### config.mk
export PLATFORM = ihp-sg13g2
export DESIGN_NAME = pe_link_arbiter
export DESIGN_NICKNAME = d
export VERILOG_FILES = /design/src/rtl/pe_link_arbiter.sv
export SDC_FILE = /design/constraint.sdc
export NUM_CORES = 1
export LEC_CHECK = 0
export BUFFER_PORTS_ARGS = -buffer_cell sg13g2_buf_2
export CAP_MARGIN = 20
export CORE_MARGIN = 17
export CORE_UTILIZATION = 40
export DETAILED_ROUTE_END_ITERATION = 7
export GPL_ROUTABILITY_DRIVEN = 0
export HOLD_SLACK_MARGIN = 0.12
export PLACE_DENSITY = 0.71
export RECOVER_POWER = 100
export SKIP_CTS_REPAIR_TIMING = 1
export SYNTH_ARGS = -nofsm -noshare
export SYNTH_HDL_FRONTEND = slang
export SYNTH_SLANG_ARGS = --single-unit
### constraint.sdc
create_clock -name clk -period 3.55 [get_ports clk]
set_clock_uncertainty 0.1 [all_clocks]
set_input_delay 0.71 -clock clk [delete_from_list [all_inputs] [get_ports clk]]
set_output_delay 0.71 -clock clk [all_outputs]
set_load 0.005 [all_outputs]
### src/rtl/pe_link_arbiter.sv
// ---------------------------------------------------------------------------
// pe_link_arbiter
// Two-input, one-output packet arbiter for a PE tile's east link. Flits from
// the north and west neighbours share the registered out_to_east channel.
// Once a packet has started from one side, that side keeps the link until
// its last flit has been sent.
//
// Ports:
//   clk, reset              rising-edge clock, asynchronous active-high reset
//   ap_start                one-cycle pulse that enables arbitration
//   in_from_north/north_*   north flit data, valid, last; north_ready out
//   in_from_west/west_*     west flit data, valid, last; west_ready out
//   out_to_east/east_*      registered output flit, valid, last; east_ready in
//   busy                    high once started
//   pkt_cnt                 count of last flits delivered on east (wraps)
//
// Build option:
//   ARB_FIXED_PRIO_EN  when defined, north always wins ties and the
//                      round-robin pointer is removed.
// ---------------------------------------------------------------------------
module pe_link_arbiter #(
   parameter int unsigned EAST_WIDTH   = 130,
   parameter int unsigned PKT_CNT_BITS = 16
) (
   input  logic                    clk,
   input  logic                    reset,
   input  logic                    ap_start,
   input  logic [EAST_WIDTH-1:0]   in_from_north,
   input  logic                    north_valid,
   input  logic                    north_last,
   output logic                    north_ready,
   input  logic [EAST_WIDTH-1:0]   in_from_west,
   input  logic                    west_valid,
   input  logic                    west_last,
   output logic                    west_ready,
   output logic [EAST_WIDTH-1:0]   out_to_east,
   output logic                    east_valid,
   output logic                    east_last,
   input  logic                    east_ready,
   output logic                    busy,
   output logic [PKT_CNT_BITS-1:0] pkt_cnt
);

   typedef enum logic [1:0] {
      S_IDLE   = 2'd0,
      S_ARB    = 2'd1,
      S_LOCK_N = 2'd2,
      S_LOCK_W = 2'd3
   } state_e;

   state_e                  state_q, state_d;

   logic [EAST_WIDTH-1:0]   east_data_q, east_data_d;
   logic                    east_last_q, east_last_d;
   logic                    east_valid_q, east_valid_d;
   logic                    busy_q, busy_d;
   logic [PKT_CNT_BITS-1:0] pkt_cnt_q, pkt_cnt_d;

   logic                    slot_free;
   logic                    acc_n;
   logic                    acc_w;
   logic                    pkt_done;

`ifndef ARB_FIXED_PRIO_EN
   localparam logic SIDE_N = 1'b0;
   localparam logic SIDE_W = 1'b1;

   // Round-robin pointer: side that wins the next tie in ARB.
   logic rr_q, rr_d;
`endif

   // Output slot can take a new flit when empty or draining this cycle.
   assign slot_free = !east_valid_q || east_ready;

   // Handshake completions; at most one side is granted in any cycle.
   assign acc_n    = north_ready && north_valid;
   assign acc_w    = west_ready && west_valid;
   assign pkt_done = (acc_n && north_last) || (acc_w && west_last);

   // State register.
   always_ff @(posedge clk or posedge reset) begin
      if (reset) begin
         state_q <= S_IDLE;
      end else begin
         state_q <= state_d;
      end
   end

   // Next-state logic.
   always_comb begin
      state_d = state_q;
      case (state_q)
         S_IDLE: begin
            if (ap_start) begin
               state_d = S_ARB;
            end
         end
         S_ARB: begin
            // Single-flit packets leave the arbiter free for the next pick.
            if (acc_n && !north_last) begin
               state_d = S_LOCK_N;
            end else if (acc_w && !west_last) begin
               state_d = S_LOCK_W;
            end
         end
         S_LOCK_N: begin
            if (acc_n && north_last) begin
               state_d = S_ARB;
            end
         end
         S_LOCK_W: begin
            if (acc_w && west_last) begin
               state_d = S_ARB;
            end
         end
         default: begin
            state_d = S_IDLE;
         end
      endcase
   end

   // Ready generation. Each ready depends on the state, the output slot and
   // only the other side's valid, so a source never sees its own valid fed
   // back into its ready.
   always_comb begin
      north_ready = 1'b0;
      west_ready  = 1'b0;
      case (state_q)
         S_ARB: begin
`ifdef ARB_FIXED_PRIO_EN
            north_ready = slot_free;
            west_ready  = slot_free && !north_valid;
`else
            north_ready = slot_free && ((rr_q == SIDE_N) || !west_valid);
            west_ready  = slot_free && ((rr_q == SIDE_W) || !north_valid);
`endif
         end
         S_LOCK_N: begin
            north_ready = slot_free;
         end
         S_LOCK_W: begin
            west_ready = slot_free;
         end
         default: begin
            north_ready = 1'b0;
            west_ready  = 1'b0;
         end
      endcase
   end

`ifndef ARB_FIXED_PRIO_EN
   // Pointer moves to the opposite side whenever a packet completes.
   always_comb begin
      rr_d = rr_q;
      if (pkt_done) begin
         rr_d = acc_n ? SIDE_W : SIDE_N;
      end
   end

   always_ff @(posedge clk or posedge reset) begin
      if (reset) begin
         rr_q <= SIDE_N;
      end else begin
         rr_q <= rr_d;
      end
   end
`endif

   // Output stage, status and packet counter.
   always_comb begin
      east_data_d  = east_data_q;
      east_last_d  = east_last_q;
      east_valid_d = east_valid_q;
      if (acc_n) begin
         east_data_d  = in_from_north;
         east_last_d  = north_last;
         east_valid_d = 1'b1;
      end else if (acc_w) begin
         east_data_d  = in_from_west;
         east_last_d  = west_last;
         east_valid_d = 1'b1;
      end else if (east_ready) begin
         east_valid_d = 1'b0;
      end

      busy_d    = busy_q || ((state_q == S_IDLE) && ap_start);
      pkt_cnt_d = pkt_cnt_q
                + PKT_CNT_BITS'(east_valid_q && east_ready && east_last_q);
   end

   always_ff @(posedge clk or posedge reset) begin
      if (reset) begin
         east_data_q  <= '0;
         east_last_q  <= 1'b0;
         east_valid_q <= 1'b0;
         busy_q       <= 1'b0;
         pkt_cnt_q    <= '0;
      end else begin
         east_data_q  <= east_data_d;
         east_last_q  <= east_last_d;
         east_valid_q <= east_valid_d;
         busy_q       <= busy_d;
         pkt_cnt_q    <= pkt_cnt_d;
      end
   end

   assign out_to_east = east_data_q;
   assign east_last   = east_last_q;
   assign east_valid  = east_valid_q;
   assign busy        = busy_q;
   assign pkt_cnt     = pkt_cnt_q;

endmodule

==> results.cfg, run 1 <==
[synth]
synth_ff_type = dfrbpq_1
synth_common_cells = mux2_1 (262), dfrbpq_1 (152), xnor2_1 (13)
synth.most_common_cell = mux2_1
synth_area_mm2 = 0.01372
syn_avg_cell_area_um2 = 26.33
netlist_instances = 521
synth_fp_nets = 789
synth_top_area_frac = 0.5429
ys_types = 24
yosysWarnings = 1
yosys_register_bits = 152
yosysSeqAreaShare = 0.5429
netlist_top_cells_area = dfrbpq_1 (54%), mux2_1 (35%), buf_16 (2.6%)
synth.largest_area_cell = dfrbpq_1

[timing]
clock.fmax_ghz = 0.4567
hold_violations = 0
setup_viol_count_final = 0
timing.final.crit_share = 0.6168
slew_violations = 0
slew_headroom = 0.7150
setup_ws_ns = 1.360
max_slew.worst_pin.slew_ns = 0.7145
finalSetupTns_ns = 0
period_minus_slack_ns = 2.190
rsz0062_at_grt = no
drv_fanout = 1

[global_route]
gr-usage-metal3 = 0.1670
overflow = 0
top_usage_layer = Metal2
grtUsagemetal4 = 0
grt_pass1_vias = 6602
grt_util_all_layers = 0.09326
antenna_found_initial = 0
grtUsagemetal2 = 0.2099
grt_max_degree = 17
grt_pass1_wl_um = 49980

[setup_path]
slowest_stage = nand3_1
critPathMaxStageDelay_ns = 0.43
critPathLaunchType = input port
cpMostUsedCell = buf_1
cp_max_fo = 8
crit_required_ns = 3.70
cpLargestDelayFamily = buffers and inverters
cp.arrival_ns = 2.33
critPathKind = in2reg
path_cells = buf_1 -> and2_1 -> o21ai_1 -> nand3_1 -> buf_1 -> buf_1 -> buf_1 -> mux2_1
critPathBufInv = 4
worst_setup_path_end_kind = flip-flop

[clock_network]
clockBufferDepth = 3
cts.sinks = 152
cts_tree = done
htree_levels = 5
clock_latency_ns = 0.37
cts_made_buffers = 49
clockRootBuffer = buf_8
clkTransAtPathRegs_ns = 0.02

[die]
initial_core_util = 0.4091
core_area_mm2 = 0.03353
std_cell_rows = 48
die_y_um = 219.2
pin_count = 419
die_area_mm2 = 0.04804
fp.dieW_um = 219.2
n_tap_cell = 0

[final_layout]
drive_gt1_frac = 0.3036
final_cells = 1031
fin_area_mm2 = 0.01850
layout.nets = 1293
diodes = 0
syn_to_final_growth_pct = 34.89
multiInputGateArea_mm2 = 0.005440
regArea_mm2 = 0.007446
nFillCells = 1879

[placed_design]
io_buffers = 418
placed_area_mm2 = 0.01727
pre_cts_ws_ns = 1.154
placed_cells = 974
hpwlAfterDp_um = 28790

[flow_run]
cap_violations = 0

[run_status]
violations = max-fanout violations
status = complete, but fails checks

[detailed_routing]
drc = 0
viasPerCell = 5.523
drt_iter0_drc = 187
wire_per_inst_um = 33.58
vias = 5694
routed_wl_um = 34620
firstDrtPassIters = 4
antenna_left = 0

[power]
p_leak_uw = 1.071
ir_drop_v = 0.003999
p_per_area_mw_per_mm2 = 430.8

[hold_path]
hp-class = reg2reg
routing by layer:
| layer | share of wire | routed length, um |
|---|---|---|
| Metal4 | 0.0038 | 133 |
| Metal5 | 0 | 0 |
| Metal2 | 0.50 | 17160 |
| Metal3 | 0.50 | 17320 |
power by group:
group	internal [uW]	switching, uW	total (uW)
sequential	3420	285	3710
clock	1340	585	1930
combinational	1440	895	2340
total	6210	1760	7970
worst register-to-register path: stages (launching register included):
cell and delay, ns:
dfrbpq_1 0.22, nand2b_1 0.11, o21ai_1 0.19, nand3_1 0.43, buf_1 0.26, buf_1 0.21, buf_1 0.21, mux2_1 0.17
cell families after synthesis:
kind of cell           after synthesis  share of synthesized area
AO/OA/AOI/OAI                        7                   0.005423
XOR/XNOR                            16                    0.01693
buffers and inverters               44                    0.05979
flip-flops                         152                     0.5429
multiplexers                       262                     0.3466
AND/OR/NAND/NOR                     40                    0.02844
cell usage in the layout (no fill, tap or decap), types with 2 or more instances in the layout:
| cell type | netlist | layout |
|---|---|---|
| mux2_1 | 262 | 262 |
| nand4_1 | 11 | 11 |
| xor2_1 | 3 | 3 |
| buf_1 | 3 | 224 |
| buf_2 | 8 | 264 |
| buf_8 | 9 | 33 |
| nand3_1 | 8 | 8 |
| a221oi_1 | 2 | 2 |
| dfrbpq_1 | 152 | 152 |
| and2_1 | 3 | 3 |
| buf_16 | 8 | 16 |
| xnor2_1 | 13 | 13 |
| inv_1 | 9 | 17 |
| nand2b_1 | 4 | 4 |
| nor4_1 | 1 | 2 |
| nand2_1 | 5 | 5 |
| o21ai_1 | 4 | 4 |
| nor2_1 | 4 | 4 |
metrics by stage:
stage | power, uW | hold slack [ns] | util
finish | 7972 | 0.1771 | 0.5518
global placement | 6204 | 0.1699 | 0.5152
CTS | 8195 | 0.1831 | 0.5614
detailed placement | 6240 | 0.1728 | 0.5152
floorplan | 5387 | 0.1670 | -
global route | 8323 | 0.2083 | 0.5518
state kept, by name, summed over array words and instances, names as in the netlist:
| signal | cells |
|---|---|
| east_valid | 1 |
| east_last | 1 |
| pkt_cnt | 16 |
| rr_q | 1 |
| state_q | 2 |
| out_to_east | 130 |
| busy | 1 |
final timing paths:
kind	slack, ns	endpoint	depth (start not counted)	startpoint
setup / recovery	1.36	out_to_east[80]$_DFFE_PP0P_	8	west_valid
hold / removal	0.18	pkt_cnt[15]$_DFF_PP0_	1	pkt_cnt[15]$_DFF_PP0_
setup reg to reg	1.53	out_to_east[80]$_DFFE_PP0P_	7	state_q[1]$_DFFE_PP0P_
hold reg to reg	0.18	pkt_cnt[15]$_DFF_PP0_	1	pkt_cnt[15]$_DFF_PP0_
max in group asynchronous	1.99	out_to_east[25]$_DFFE_PP0P_	5	reset
min in group asynchronous	0.54	out_to_east[95]$_DFFE_PP0P_	2	reset
area by class of cell:
cell class | instances | area share
sequential | 152 | 0.4024
clock inverter | 8 | 0.002353
clock buffer | 49 | 0.08129
timing repair buffer | 488 | 0.2173
multi-input combinational | 325 | 0.2940
inverter | 9 | 0.002648
Note: power is estimated with default switching activity, not from simulation.
==> run 2: changes to the inputs <==
--- a/config.mk
+++ b/config.mk
@@ -12,7 +12,7 @@
 export DETAILED_ROUTE_END_ITERATION = 7
 export GPL_ROUTABILITY_DRIVEN = 0
 export HOLD_SLACK_MARGIN = 0.12
-export PLACE_DENSITY = 0.71
+export PLACE_DENSITY = 0.69
 export RECOVER_POWER = 100
 export SKIP_CTS_REPAIR_TIMING = 1
 export SYNTH_ARGS = -nofsm -noshare
==> constraint.sdc (replaced) <==
create_clock -name clk -period 2.2 [get_ports clk]
set_clock_uncertainty 0.1 [all_clocks]
set_input_delay 0.44 -clock clk [delete_from_list [all_inputs] [get_ports clk]]
set_output_delay 0.44 -clock clk [all_outputs]
set_load 0.005 [all_outputs]
==> run 2 against run 1 <==
Net effect: the flow still finishes with violations (max-fanout violations); setup slack got worse by 0.87 ns; via count decreased by 0.16%; sequential share of layout area fell by 0.27 points; total power is 62% higher; hold slack lost 0.014 ns.
==> results.cfg, run 2 (synthesized netlist as in run 1, its figures left out) <==
[run_status]
status = complete, but fails checks
violations = max-fanout violations

[clock_network]
cts_tree = done
clockRootBuffer = buf_8
clockBufferDepth = 3
cts_made_buffers = 49
cts.sinks = 152
clkTransAtPathRegs_ns = 0.03
htree_levels = 5
clock_latency_ns = 0.37

[global_route]
grt_max_degree = 17
grt_pass1_vias = 6499
grt_util_all_layers = 0.09429
antenna_found_initial = 0
overflow = 0
grt_pass1_wl_um = 50050

[final_layout]
drive_gt1_frac = 0.3047
diodes = 0
final_util = 0.5556
final_cells = 1047
mostFrequentLayoutCell = buf_2
largest_reg_flops = 130
syn_to_final_growth_pct = 35.82
nFillCells = 1833
layout.nets = 1309
final_cell_mix = buf_2 (270), mux2_1 (262), buf_1 (234)

[timing]
rsz0062_at_grt = no
slew_violations = 0
hold_violations = 0
drv_fanout = 1
setup_viol_count_final = 0
timing.final.crit_share = 0.7794
max_slew.worst_pin.slew_ns = 0.6486
slew_headroom = 0.7413
clock.fmax_ghz = 0.5832
finalSetupTns_ns = 0
period_minus_slack_ns = 1.715

[hold_path]
min_path_cells = 2
hp-class = in2reg

[power]
ir_drop_v = 0.006855
total_power_uw = 12890
p_leak_uw = 1.072
p_per_area_mw_per_mm2 = 692.0

[detailed_routing]
wl_metal4_um = 217
viasPerCell = 5.430
wl_metal3_um = 17550
drt_iter0_drc = 185
vias = 5685
routed_wl_um = 34870
antenna_left = 0
drc = 0
wire_per_inst_um = 33.30
metal2_length_um = 17090
firstDrtPassIters = 4

[setup_path]
crit_required_ns = 2.34
critPathLaunchType = flip-flop
cp_max_fo = 8
rr_worst_depth = 7
worst_setup_path_end_kind = flip-flop
cp.arrival_ns = 1.86
critPathKind = reg2reg

[placed_design]
placed_cells = 990
hpwlAfterDp_um = 29380
io_buffers = 418

[die]
die_area_mm2 = 0.04804
core_area_mm2 = 0.03353
n_tap_cell = 0
fp.dieW_um = 219.2
std_cell_rows = 48
initial_core_util = 0.4091
pin_count = 419
die_y_um = 219.2

[flow_run]
cap_violations = 0
[run 2: cell types whose count changed in the layout (fill, tap and decap cells not counted)]
cell and change:
buf_1 +10, buf_2 +6
[run 2: worst max-delay path, cell delays in order (launching register included)]
cell and delay (ns):
dfrbpq_1 0.24, nor2_1 0.08, a221oi_1 0.19, buf_1 0.20
buf_1 0.22, buf_1 0.25, mux2_1 0.21, mux2_1 0.11
[run 2: path summary, 6_finish.rpt]
path | start | end | slack, ns
max | state_q[1]$_DFFE_PP0P_ | out_to_east[67]$_DFFE_PP0P_ | 0.49
min | in_from_north[18] | out_to_east[18]$_DFFE_PP0P_ | 0.16
max reg2reg | state_q[1]$_DFFE_PP0P_ | out_to_east[67]$_DFFE_PP0P_ | 0.49
min reg2reg | pkt_cnt[15]$_DFF_PP0_ | pkt_cnt[15]$_DFF_PP0_ | 0.18
max in group asynchronous | reset | out_to_east[128]$_DFFE_PP0P_ | 1.10
min in group asynchronous | reset | out_to_east[53]$_DFFE_PP0P_ | 0.37
[run 2: area by class of cell]
cell class	instances	area, um2	area share
clock inverter	8	43.55	0.002337
clock buffer	49	1504	0.08074
sequential	152	7446	0.3997
multi-input combinational	325	5440	0.2920
inverter	9	48.99	0.002630
timing repair buffer	504	4148	0.2226
[run 2: layer usage]
| metal | vias to the layer above | GRT usage | share of wire |
|---|---|---|---|
| Metal5 | - | 0 | 0.00040 |
| Metal4 | 2 | 0 | 0.0062 |
| Metal3 | 24 | 0.1687 | 0.50 |
| Metal2 | 2598 | 0.2122 | 0.49 |
| Metal1 | 3061 | - | - |
[run 2: power by group]
group | total (uW) | switching [uW] | internal, uW
clock | 3110 | 942 | 2160
combinational | 3790 | 1440 | 2350
sequential | 6000 | 472 | 5520
total | 12900 | 2850 | 10000
[run 2: per-stage QoR]
stage,worst slack (ns),hold slack (ns),instance area [um2]
after floorplan,0.1312,0.1670,13720
after global placement,0.3823,0.1700,17390
after detailed placement,0.3285,0.1805,17390
after CTS,0.5449,0.1381,18940
after global routing,0.3357,0.1243,18630
final,0.4854,0.1633,18630
